--- config.mk ---
export PLATFORM = asap7
export DESIGN_NAME = branch_resolver
export DESIGN_NICKNAME = d
export VERILOG_FILES = /design/src/rtl/br_pkg.sv /design/src/rtl/pred_queue.sv /design/src/rtl/branch_resolver.sv
export SDC_FILE = /design/constraint.sdc
export NUM_CORES = 1
export LEC_CHECK = 0
export BUFFER_PORTS_ARGS = -buffer_cell BUFx2_ASAP7_75t_R
export CORE_UTILIZATION = 35
export CORNER = TC
export DETAILED_ROUTE_END_ITERATION = 7
export HOLD_SLACK_MARGIN = 8.0
export SYNTH_ARGS = -nofsm -noshare
export SYNTH_HDL_FRONTEND = slang
export SYNTH_HIERARCHICAL = 1
export SYNTH_MINIMUM_KEEP_SIZE = 0
export SYNTH_SLANG_ARGS = --single-unit
export TNS_END_PERCENT = 10
--- constraint.sdc ---
# times in ps, capacitances in fF
create_clock -name CLK -period 3080 [get_ports CLK]
set_input_delay 770 -clock CLK [delete_from_list [all_inputs] [get_ports CLK]]
set_output_delay 770 -clock CLK [all_outputs]
set_load 5 [all_outputs]
--- src/rtl/br_pkg.sv ---
// Shared encodings and types for the branch resolver and its prediction queue.
package br_pkg;

    typedef enum logic [2:0] {
        BR_NONE = 3'd0,
        BR_BEQ  = 3'd1,
        BR_BNE  = 3'd2,
        BR_BLEZ = 3'd3,
        BR_BGTZ = 3'd4,
        BR_BLTZ = 3'd5,
        BR_BGEZ = 3'd6,
        BR_J    = 3'd7
    } br_type_e;

    typedef struct packed {
        logic [31:0] pc;
        logic        taken;
        logic [31:0] target;
    } pred_entry_t;

    localparam logic [31:0] PC_STEP         = 32'd4;
    localparam logic [31:0] DELAY_SLOT_STEP = 32'd8;

endpackage

--- src/rtl/pred_queue.sv ---
// In-order FIFO of IF-stage predictions; whole-queue flush and sticky overflow on dropped push.
module pred_queue
    import br_pkg::*;
#(
    parameter int DEPTH = 4,
    parameter int PTR_W = 2
) (
    input  logic        clk,
    input  logic        rst_n,
    input  logic        push,
    input  logic        pop,
    input  logic        flush,
    input  pred_entry_t wr_entry,
    output pred_entry_t rd_entry,
    output logic        full,
    output logic        empty,
    output logic        overflow
);

    localparam logic [PTR_W:0] FULL_CNT = (PTR_W + 1)'(DEPTH);

    pred_entry_t      mem [DEPTH];
    logic [PTR_W-1:0] wr_ptr;
    logic [PTR_W-1:0] rd_ptr;
    logic [PTR_W:0]   count;
    logic             pop_ok;
    logic             push_ok;

    assign empty    = (count == '0);
    assign full     = (count == FULL_CNT);
    assign rd_entry = mem[rd_ptr];
    assign pop_ok   = pop & ~empty & ~flush;
    // A full queue still accepts a push when the head leaves in the same cycle.
    assign push_ok  = push & ~flush & (~full | pop_ok);

    always_ff @(posedge clk or negedge rst_n) begin
        if (!rst_n) begin
            wr_ptr   <= '0;
            rd_ptr   <= '0;
            count    <= '0;
            overflow <= 1'b0;
        end else if (flush) begin
            wr_ptr <= '0;
            rd_ptr <= '0;
            count  <= '0;
        end else begin
            if (push_ok) wr_ptr <= wr_ptr + PTR_W'(1);
            if (pop_ok)  rd_ptr <= rd_ptr + PTR_W'(1);
            count <= count + (PTR_W + 1)'(push_ok) - (PTR_W + 1)'(pop_ok);
            if (push & ~push_ok) overflow <= 1'b1;
        end
    end

    always_ff @(posedge clk) begin
        if (push_ok) mem[wr_ptr] <= wr_entry;
    end

endmodule

--- src/rtl/branch_resolver.sv ---
// ID-stage branch resolution against queued BTB predictions; drives BTB update, flush and redirect.
// Optional BRANCH_RESOLVER_STATS_EN adds branch and mispredict counters.
module branch_resolver
    import br_pkg::*;
#(
    parameter int DEPTH = 4,
    parameter int PTR_W = 2
) (
    input  logic        CLK,
    input  logic        RESET,
    input  logic        STALL,
    input  logic        Valid_IN_IF,
    input  logic [31:0] Instr_PC_IN_IF,
    input  logic        Pred_Taken_IN_IF,
    input  logic [31:0] Pred_Target_IN_IF,
    input  logic        Valid_IN_ID,
    input  logic [31:0] Instr_PC_IN_ID,
    input  logic [2:0]  Br_Type_IN_ID,
    input  logic [31:0] Rs_IN_ID,
    input  logic [31:0] Rt_IN_ID,
    input  logic [25:0] Imm_IN_ID,
    output logic        is_Branch_OUT,
    output logic        is_Taken_OUT,
    output logic [31:0] Alt_PC_OUT,
    output logic [31:0] Instr_PC_OUT,
    output logic        FLUSH_OUT,
    output logic [31:0] Redirect_PC_OUT,
    output logic        Q_Overflow_OUT
`ifdef BRANCH_RESOLVER_STATS_EN
    ,
    output logic [31:0] Br_Count_OUT,
    output logic [31:0] Mispred_Count_OUT
`endif
);

    function automatic logic br_taken(input br_type_e typ,
                                      input logic signed [31:0] rs,
                                      input logic signed [31:0] rt);
        case (typ)
            BR_BEQ:  return rs == rt;
            BR_BNE:  return rs != rt;
            BR_BLEZ: return rs <= 32'sd0;
            BR_BGTZ: return rs >  32'sd0;
            BR_BLTZ: return rs[31];
            BR_BGEZ: return ~rs[31];
            BR_J:    return 1'b1;
            default: return 1'b0;
        endcase
    endfunction

    function automatic logic [31:0] br_target(input br_type_e typ,
                                              input logic [31:0] pc4,
                                              input logic [25:0] imm);
        logic signed [31:0] off;
        off = {{14{imm[15]}}, imm[15:0], 2'b00};
        if (typ == BR_J) return {pc4[31:28], imm, 2'b00};
        return pc4 + off;
    endfunction

    br_type_e           br_type;
    logic signed [31:0] rs_s;
    logic signed [31:0] rt_s;
    logic [31:0]        pc4;
    logic [31:0]        target;
    logic               act_taken;
    pred_entry_t        head;
    pred_entry_t        wr_entry;
    logic               q_empty;
    logic               q_full;
    logic               head_match;
    logic               pred_taken;
    logic [31:0]        pred_target;
    logic               resolve;
    logic               flush_now;
    logic [31:0]        redirect;
    logic               push;
    logic               pop;

    assign br_type   = br_type_e'(Br_Type_IN_ID);
    assign rs_s      = Rs_IN_ID;
    assign rt_s      = Rt_IN_ID;
    assign pc4       = Instr_PC_IN_ID + PC_STEP;
    assign target    = br_target(br_type, pc4, Imm_IN_ID);
    assign act_taken = br_taken(br_type, rs_s, rt_s);

    // Without a matching head entry the fetch went down the fall-through path.
    assign head_match  = ~q_empty & (head.pc == Instr_PC_IN_ID);
    assign pred_taken  = head_match & head.taken;
    assign pred_target = head_match ? head.target : pc4;

    assign resolve   = Valid_IN_ID & ~STALL & (br_type != BR_NONE);
    assign flush_now = resolve & ((pred_taken ^ act_taken) |
                                  (pred_taken & act_taken & (pred_target != target)));
    assign redirect  = act_taken ? target : Instr_PC_IN_ID + DELAY_SLOT_STEP;

    assign pop      = Valid_IN_ID & ~STALL & head_match;
    assign push     = Valid_IN_IF & ~STALL & ~flush_now;
    assign wr_entry = '{pc: Instr_PC_IN_IF, taken: Pred_Taken_IN_IF, target: Pred_Target_IN_IF};

    pred_queue #(
        .DEPTH (DEPTH),
        .PTR_W (PTR_W)
    ) u_queue (
        .clk      (CLK),
        .rst_n    (RESET),
        .push     (push),
        .pop      (pop),
        .flush    (flush_now),
        .wr_entry (wr_entry),
        .rd_entry (head),
        .full     (q_full),
        .empty    (q_empty),
        .overflow (Q_Overflow_OUT)
    );

    // ID -> output register stage
    always_ff @(posedge CLK or negedge RESET) begin
        if (!RESET) begin
            is_Branch_OUT   <= 1'b0;
            FLUSH_OUT       <= 1'b0;
            is_Taken_OUT    <= 1'b0;
            Alt_PC_OUT      <= '0;
            Instr_PC_OUT    <= '0;
            Redirect_PC_OUT <= '0;
        end else begin
            is_Branch_OUT <= resolve;
            FLUSH_OUT     <= flush_now;
            if (resolve) begin
                is_Taken_OUT <= act_taken;
                Alt_PC_OUT   <= target;
                Instr_PC_OUT <= Instr_PC_IN_ID;
            end
            if (flush_now) Redirect_PC_OUT <= redirect;
        end
    end

`ifdef BRANCH_RESOLVER_STATS_EN
    always_ff @(posedge CLK or negedge RESET) begin
        if (!RESET) begin
            Br_Count_OUT      <= '0;
            Mispred_Count_OUT <= '0;
        end else begin
            Br_Count_OUT      <= Br_Count_OUT + 32'(is_Branch_OUT);
            Mispred_Count_OUT <= Mispred_Count_OUT + 32'(FLUSH_OUT);
        end
    end
`endif

endmodule

==> flow_summary.ini, run 1 <==
[pwr]
clockPowerShare = 0.178
power_density_nw_per_um2 = 1621
power.share.sequential = 0.409
switchingPower_w = 0.0002277
combPwrFrac = 0.412
p_leak_nw = 311.3
ir_drop_uv = 743.1
internal-power_w = 0.0004182
switching_share = 0.3524

[sta]
maxSlewViolCount = 74
relSlewSlack = -0.08422
fin_skew_ps = 13.52
setup_tns_ps = 0
worst_pin_slew_ps = 347.0
finalHoldViolations = 0
period_needed_ps = 1975
post-route-period-util = 0.6412
max_freq_mhz = 506.3
setup_viol = 0
rsz0062_at_grt = no

[route]
vias = 29191
via_per_inst = 8.133
wire_per_inst_um = 3.030
detail-route-antenna-nets = 0
routed_wl_mm = 10.88
wl_m4_mm = 1.175
wl_m2_mm = 4.408
first_pass_iters = 4
drc_errors = 0
drt_iter0_markers = 671
dr_wl_m3_mm = 4.783

[clock_tree]
cts_setup_buffers = 0
cts-resized-gates = 0
cts_hold_buf = 0
cts_buffers = 22
root_buffer = BUFx8
cts.clk_slew.worst_paths_ps = 17
cts_tree = built
clkLatencyLatePin_ps = 104
cts_max_path_buffers = 3
cts_sinks = 367
cts_max_level = 1

[status]
violations = max-slew violations
status = complete, but fails checks

[layout]
final_cells = 3589
areaGrowthSynthToFinish_pct = 7.966
diodes = 0
drive_above_1_share = 0.3184
final_nets = 3471

[placed_design]
place_inst = 3548
port_buffers = 294
place_congestion = 0.6406
dp_hpwl_mm = 7.635

[floorplan]
io_pins = 295
die_area_um2 = 1189
fp.dieH_um = 34.48
die_x_um = 34.48
initial_core_util = 0.3512
num_rows = 120
fp.coreArea_um2 = 1052

[grt]
first_global_vias = 24546
grt_start_max_net_pins = 199
grt_use_total = 0.1041
grt.overflow.total = 0
grt_first_pass_wirelength_mm = 15.41

[critical_path]
crit_arrival_ps = 2064
crit_path_start_kind = input pin
worstReg2RegStart = u_queue/rd_ptr[1]
cp-startpoint = Instr_PC_IN_ID[2]
required_ps = 3169
crit_fanout = 50
endpoint_kind = register
crit_type = in2reg

[synthesis]
synth_cell_types = 50
yosysWarnings = 33
synth_seq_area_share = 0.3151
netlist_instances = 3078
async_flop_share = 0.2916
synth_area_um2 = 369.3
ys.flop_type = DFFHQNx1
avgSynthCellArea_um2 = 0.1200
ys_seq_elements = 367

[worst_hold_path]
hold_class = reg2reg
worstHoldStart = u_queue/mem[1][33]

[job]
drv_cap = 0
[power by group through the flow]
stage               Combinational (W)  Sequential [W]  Clock (W)
floorplan                    0.000226        0.000267          0
global placement             0.000260        0.000270          0
detailed placement           0.000262        0.000270          0
CTS                          0.000263        0.000265   0.000116
global route                 0.000278        0.000267   0.000120
finish                       0.000266        0.000265   0.000115
[metrics by stage]
step                 power, W  cell area [um^2]  hold WS [ps]  utilization  setup slack [ps]
finish              0.0006462             398.8         51.86       0.3792              1105
global route        0.0006660             398.8         52.81       0.3792              1070
CTS                 0.0006438             397.9         52.11       0.3784              1140
detailed placement  0.0005314             387.8         52.12       0.3688              1040
global placement    0.0005300             387.8         51.57       0.3688              1051
floorplan           0.0004924             373.9         50.31            -              1318
[synth_stat cells (27+ instances only)]
library cell | count | share of area
OR3x1 | 62 | 0.015
DFFASRHQNx1 | 107 | 0.11
OA21x2 | 144 | 0.040
AO21x1 | 330 | 0.078
XNOR2x2 | 116 | 0.050
INVx1 | 429 | 0.051
OR4x1 | 107 | 0.030
NAND2x1 | 149 | 0.035
AND4x1 | 251 | 0.069
AO21x2 | 122 | 0.034
BUFx2 | 222 | 0.044
BUFx3 | 27 | 0.0064
OAI21x1 | 38 | 0.012
XOR2x2 | 39 | 0.017
DFFHQNx1 | 260 | 0.21
AOI21x1 | 70 | 0.022
AND3x1 | 97 | 0.023
NOR2x1 | 109 | 0.026
AND2x2 | 109 | 0.026
OA211x2 | 87 | 0.027
[routing by layer]
metal,track usage,vias up,part of all wire
M5,0.02818,6,0.046
M4,0.03382,271,0.11
M2,0.2593,16081,0.41
M7,0.0007004,-,0.00074
M3,0.1902,1884,0.44
M6,0,4,0.00028
M1,-,10945,-
[cell usage in the layout (no fill, tap or decap), drive strengths merged, types with 97 or more instances in the layout]
cell / instances
NAND2: 151
TIEHI: 107
AND4: 253
AND3: 97
AND2: 110
XNOR2: 117
BUF: 349
OA21: 144
OR4: 107
DFFASRHQN: 107
INV: 435
DFFHQN: 260
AO21: 452
NOR2: 109
[flip-flops by register name (all words and copies together), names as in the netlist, 2 cells and up]
register	cells
u_queue/mem	260
u_queue/count	3
Redirect_PC_OUT	32
u_queue/rd_ptr	2
u_queue/wr_ptr	2
Alt_PC_OUT	32
Instr_PC_OUT	32
[cell families (layout without fill, tap and decap cells)]
family,count (synthesis),count (layout),share of synthesized area
compound gates,880,880,0.2546
xor+xnor,156,156,0.06778
fa+ha+maj,11,11,0.004500
buf+inv,682,787,0.1023
flops,367,367,0.3151
other cells,2,107,0.0002369
simple gates,980,980,0.2555
[worst max-delay path: stages]
cell and delay, ps:
BUFx2 51, INVx1 66, NAND2x1 22, FAx1 61, FAx1 49, INVx1 22, OR2x2 27, AO221x1 25
AND5x1 42, OA31x2 42, XNOR2x2 40, OA211x2 32, AO211x2 24, OR5x1 50, OR5x1 54, OR5x1 48
OR3x2 72, NAND2x2 116, INVx2 60, AO211x2 81, OR3x1 92, BUFx3 84, AO21x2 48
[path summary, 6_finish.rpt]
| path | to | slack (ps) | cells after the start |
|---|---|---|---|
| max in group asynchronous | Instr_PC_OUT[2] | 2210 | 2 |
| min in group asynchronous | Instr_PC_OUT[31] | 681 | 1 |
| setup reg to reg | u_queue/mem[1][48] | 1501 | 22 |
| hold / removal | u_queue/mem[1][33] | 52 | 1 |
| setup / recovery | u_queue/mem[1][48] | 1105 | 23 |
| hold reg to reg | u_queue/mem[1][33] | 52 | 1 |
[final cells by class]
type	instances	area, um^2
clock inverters	8	1.633
well taps	301	8.777
tie cells	107	4.680
flip-flops and latches	367	116.4
repair buffers	318	24.83
multi-input cells	2027	215.1
fillers	5266	652.7
inverters	430	18.88
clock buffers	31	8.486
Note: power is estimated with default switching activity, not from simulation.
==> inputs of run 2 (changes only) <==
==> constraint.sdc (replaced) <==
# times in ps, capacitances in fF
create_clock -name CLK -period 1910 [get_ports CLK]
set_input_delay 477.5 -clock CLK [delete_from_list [all_inputs] [get_ports CLK]]
set_output_delay 477.5 -clock CLK [all_outputs]
set_load 5 [all_outputs]
==> flow_summary.ini, run 2 (synthesis results as in run 1) <==
[status]
status = complete, but fails checks
violations = max-slew violations

[route]
via_per_inst = 8.183
routed_wl_mm = 10.96
drc_errors = 0
wl_m2_mm = 4.455
first_pass_iters = 4
detail-route-antenna-nets = 0
wl_m4_mm = 1.119
dr_wl_m3_mm = 4.874
wire_per_inst_um = 3.056
drt_iter0_markers = 771
vias = 29362

[layout]
regArea_um2 = 116.4
drive_above_1_share = 0.3182
largest_reg_flops = 260
num-fill-cells = 5253
largest_register = u_queue/mem
diodes = 0
layout_commonest_cell = INVx1
final_cells = 3588
layout_common_cells = INVx1 (425), AO21x1 (330), BUFx2 (293), DFFHQNx1 (260), AND4x1 (251)
areaGrowthSynthToFinish_pct = 7.587
final_nets = 3470
multiInputGateArea_um2 = 215.1

[sta]
finalHoldViolations = 0
maxSlewViolCount = 144
rsz0062_at_grt = no
relSlewSlack = -0.2088
max_freq_mhz = 634.5
setup_tns_ps = 0
period_needed_ps = 1576
fin_skew_ps = 14.35
worst_pin_slew_ps = 386.8
post-route-period-util = 0.8251
setup_viol = 0

[clock_tree]
clkLatencyLatePin_ps = 104
cts_max_path_buffers = 3
cts_buffers = 22
cts_max_level = 1
cts_tree = built
cts_setup_buffers = 0
cts_hold_buf = 0
cts.clk_slew.worst_paths_ps = 17
cts-resized-gates = 0
root_buffer = BUFx8
cts_sinks = 367

[grt]
grt.overflow.total = 0
grt_first_pass_wirelength_mm = 15.55
grt_use_total = 0.1050
grt_start_max_net_pins = 198
first_global_vias = 24969

[placed_design]
place_congestion = 0.6285
port_buffers = 294
place_inst = 3549
dp_hpwl_mm = 7.671

[critical_path]
crit_arrival_ps = 1652
crit_fanout = 42
crit_path_start_kind = input pin
required_ps = 1986
cpPeakStageDelay_ps = 75
crit_slowest_cell = OR3x2
crit_type = in2reg
endpoint_kind = register

[pwr]
internal-power_w = 0.0006636
switching_share = 0.3559
power.share.sequential = 0.414
switchingPower_w = 0.0003668
finalPower_w = 0.001031
clockPowerShare = 0.174
p_leak_nw = 309.1
combPwrFrac = 0.412
power_density_nw_per_um2 = 2594
ir_drop_uv = 1346

[floorplan]
die_area_um2 = 1189
fp.dieH_um = 34.48
die_x_um = 34.48
initial_core_util = 0.3512
fp.coreArea_um2 = 1052
io_pins = 295
num_rows = 120

[worst_hold_path]
hold_class = reg2reg

[job]
drv_cap = 0
[run 2: power groups by stage]
stage	Sequential (W)	Combinational [W]	Clock (W)
after floorplan	0.000430	0.000364	0
after global placement	0.000434	0.000420	0
after detailed placement	0.000435	0.000422	0
after CTS	0.000427	0.000423	0.000181
after global routing	0.000431	0.000445	0.000187
final	0.000427	0.000425	0.000179
[run 2: final cells by class]
cell class	count	share of cell area
Tap cell	301	0.02209
Sequential cell	367	0.2929
Timing Repair Buffer	317	0.06080
Clock buffer	29	0.01996
Multi-Input combinational cell	2027	0.5413
Inverter	430	0.04752
Tie cell	107	0.01178
Clock inverter	10	0.003669
[run 2: worst max-delay path: cells and delay by family]
family          cells  cell delay, ps
buf+inv             5             233
xor+xnor            3             100
compound gates      6             216
simple gates       11             440
fa+ha+maj           3             129
[run 2: path summary, 6_finish.rpt]
| kind | from | endpoint | slack, ps | cells past startpoint |
|---|---|---|---|---|
| setup / recovery | Instr_PC_IN_ID[2] | u_queue/count[2] | 334 | 28 |
| hold / removal | u_queue/mem[1][46] | u_queue/mem[1][46] | 52 | 1 |
| setup reg to reg | u_queue/rd_ptr[0] | u_queue/count[2] | 473 | 28 |
| hold reg to reg | u_queue/mem[1][46] | u_queue/mem[1][46] | 52 | 1 |
| max in group asynchronous | RESET | Instr_PC_OUT[0] | 1338 | 2 |
| min in group asynchronous | RESET | Alt_PC_OUT[26] | 388 | 1 |
[run 2: per-layer routing]
layer / vias up / part of all wire / GRT usage
M1: 10944 / - / -
M3: 1797 / 0.44 / 0.1954
M2: 16353 / 0.41 / 0.2607
M5: 4 / 0.046 / 0.02904
M7: - / 0.00027 / 0
M4: 262 / 0.10 / 0.03003
M6: 2 / 0.00027 / 0
[run 2: through the flow]
| step | setup slack [ps] | utilization | hold slack, ps | cell area [um^2] |
|---|---|---|---|---|
| 2_1_floorplan | 440.9 | - | 50.31 | 373.9 |
| 3_3_place_gp | 279.2 | 0.3690 | 51.61 | 388.0 |
| 3_5_place_dp | 265.6 | 0.3690 | 51.99 | 388.0 |
| 4_1_cts | 363.7 | 0.3779 | 51.99 | 397.4 |
| 5_1_grt | 314.6 | 0.3779 | 53.12 | 397.4 |
| 6_report | 334.0 | 0.3779 | 51.76 | 397.4 |
==> inputs of run 3 (changes only) <==
--- a/config.mk
+++ b/config.mk
@@ -5,6 +5,7 @@
 export SDC_FILE = /design/constraint.sdc
 export NUM_CORES = 1
 export LEC_CHECK = 0
+export ABC_AREA = 1
 export BUFFER_PORTS_ARGS = -buffer_cell BUFx2_ASAP7_75t_R
 export CORE_UTILIZATION = 35
 export CORNER = TC
==> constraint.sdc (replaced) <==
# times in ps, capacitances in fF
create_clock -name CLK -period 1465 [get_ports CLK]
set_input_delay 366.25 -clock CLK [delete_from_list [all_inputs] [get_ports CLK]]
set_output_delay 366.25 -clock CLK [all_outputs]
set_load 5 [all_outputs]
==> flow_summary.ini, run 3 <==
[layout]
drive_above_1_share = 0.2439
largest_register = u_queue/mem
areaGrowthSynthToFinish_pct = 7.852
diodes = 0
layout_common_cells = NAND2x1 (584), AO21x1 (447), NOR2x1 (347), INVx1 (316), BUFx2 (297)
layout_commonest_cell = NAND2x1
largest_reg_flops = 260
final_nets = 3730

[sta]
fin_skew_ps = 14.75
relSlewSlack = 0.1982
rsz0062_at_grt = no
period_needed_ps = 1281
post-route-period-util = 0.8747
finalHoldViolations = 0
setup_tns_ps = 0
max_freq_mhz = 780.4
worst_pin_slew_ps = 256.6
setup_viol = 0
maxSlewViolCount = 0

[critical_path]
crit_arrival_ps = 1357
crit_path_start_kind = input pin
required_ps = 1540
crit_fanout = 52
r2r_slack_ps = 285
worstReg2RegStart = u_queue/rd_ptr[0]
r2r_cells = 31
crit_top_cell = NOR2x1
rr_endpoint = u_queue/mem[3][55]
cpPeakStageDelay_ps = 59
endpoint_kind = register
crit_type = in2reg
crit_slowest_cell = BUFx6f

[synthesis]
synth_fa_ha_area_frac = 0.001897
async_flop_share = 0.2916
yosys.area_share.simple = 0.3196
yosysMostFrequentCell = NAND2x1
ys.flop_type = DFFHQNx1
netlist.area_leader.share = 0.1934
ys_seq_elements = 367
synth_common_cells = NAND2x1 (584), AO21x1 (447), NOR2x1 (347), INVx1 (320), DFFHQNx1 (260)
yosysWarnings = 33
synth_compound_area_frac = 0.2493
avgSynthCellArea_um2 = 0.1202
synth_seq_area_share = 0.2969
synthXorXnorAreaFrac = 0.05405
synth_comb_area_leader = simple AND/OR/NAND/NOR gates
synth_cell_types = 42
synth_largest_area_cell = DFFHQNx1
ys_top_cells_by_area = DFFHQNx1 (19%), NAND2x1 (13%), DFFASRHQNx1 (10%)
synth_area_um2 = 392.0
netlist_instances = 3261

[pwr]
p_leak_nw = 309.8
internal-power_w = 0.0009065
clockPowerShare = 0.157
power_density_nw_per_um2 = 3309
finalPower_w = 0.001399
power.share.sequential = 0.415
switchingPower_w = 0.0004921
combPwrFrac = 0.428
switching_share = 0.3517
ir_drop_uv = 1243

[route]
routed_wl_mm = 10.47
via_per_inst = 7.411
drt_iter0_markers = 505
drc_errors = 0
detail-route-antenna-nets = 0
wire_per_inst_um = 2.717
vias = 28571
first_pass_iters = 5

[grt]
first_global_vias = 24394
grt.overflow.total = 0
grt_use_total = 0.09683
grt_start_max_net_pins = 134
grt_first_pass_wirelength_mm = 15.19

[clock_tree]
cts_hold_buf = 0
clkLatencyLatePin_ps = 99
cts_setup_buffers = 0
cts-resized-gates = 0
root_buffer = BUFx8
cts_tree = built
cts_max_level = 1
cts_max_path_buffers = 3
cts_buffers = 21
cts.clk_slew.worst_paths_ps = 16
cts_sinks = 367

[floorplan]
fp.coreArea_um2 = 1110
die_area_um2 = 1258
die_x_um = 35.47
initial_core_util = 0.3531
fp.dieH_um = 35.47
io_pins = 295
num_rows = 123

[placed_design]
place_congestion = 0.6393
dp_hpwl_mm = 8.024
port_buffers = 294

[status]
status = complete, no violations

[worst_hold_path]
hold_class = reg2reg
worstHoldStart = u_queue/mem[0][17]
hold_depth = 2
holdPathEnd = u_queue/mem[0][17]

[job]
drv_cap = 0
## run 3: cell types whose count changed after synthesis, sizes merged, moves of 61 or more
cell	before	now
NAND3	18	102
XOR2	39	100
AND4	253	5
NOR2	109	363
AOI21	70	142
OR4	107	7
NAND2	151	628
BUF	252	179
OA211	87	2
XNOR2	117	32
INV	430	326
OA21	144	224
OAI21	38	155
## run 3: cells by family (layout without fill, tap and decap cells)
logic type               Yosys count  after routing
XOR/XNOR                         132            132
adder cells (fa/ha/maj)            4              4
AND/OR/NAND/NOR                 1276           1276
AO/OA/AOI/OAI                    975            975
buffers and inverters            505            686
other                              2            107
flip-flops                       367            367
## run 3: worst max-delay path by stage
stage                                     to              start  cells after the start
final                     u_queue/mem[3][54]  Instr_PC_IN_ID[2]                     30
after global routing      u_queue/mem[3][57]  Instr_PC_IN_ID[2]                     31
after CTS                 u_queue/mem[2][56]  Instr_PC_IN_ID[2]                     29
after detailed placement  u_queue/mem[2][62]  Instr_PC_IN_ID[2]                     29
after global placement    u_queue/mem[2][61]  Instr_PC_IN_ID[2]                     29
after floorplan             u_queue/count[1]  Instr_PC_IN_ID[2]                     33
## run 3: through the flow
step                      setup WS (ps)    util  hold WS, ps  instances  cell area (um^2)
after floorplan                   279.3       -        63.25       3366             396.6
after global placement            135.0  0.3728        64.31       3816             413.8
after detailed placement          123.6  0.3728        64.37       3816             413.8
after CTS                         226.3  0.3804        64.95       3854             422.3
after global routing              165.9  0.3808        65.46       3855             422.8
final                             183.6  0.3808        64.54       3855             422.8
## run 3: worst max-delay path, delay by kind of cell
kind	cells	cell delay, ps
xor+xnor	2	89
buf+inv	4	145
compound gates	5	139
simple gates	19	513
## run 3: cell type report
class | instances | area, um^2
flip-flops and latches | 367 | 116.4
inverters | 326 | 14.43
clock inverters | 10 | 1.181
clock buffers | 28 | 7.348
tie cells | 107 | 4.680
fillers | 5557 | 687.3
repair buffers | 322 | 24.83
multi-input cells | 2387 | 244.9
well taps | 308 | 8.981
## run 3: power groups by stage
stage	sequential (W)	combinational (W)	clock (W)
2_1_floorplan	0.000583	0.000518	0
3_3_place_gp	0.000591	0.000593	0
3_5_place_dp	0.000590	0.000595	0
4_1_cts	0.000581	0.000598	0.000222
5_1_grt	0.000587	0.000626	0.000230
6_report	0.000581	0.000599	0.000219
## run 3: layer usage
metal | up-vias | track usage | routed length [um] | part of all wire
M2 | 15880 | 0.2556 | 4610 | 0.44
M4 | 164 | 0.02359 | 1006 | 0.096
M1 | 10923 | - | - | -
M5 | 0 | 0.02081 | 342 | 0.033
M7 | - | 0 | 0 | 0
M6 | 0 | 0 | 0 | 0
M3 | 1604 | 0.1748 | 4515 | 0.43
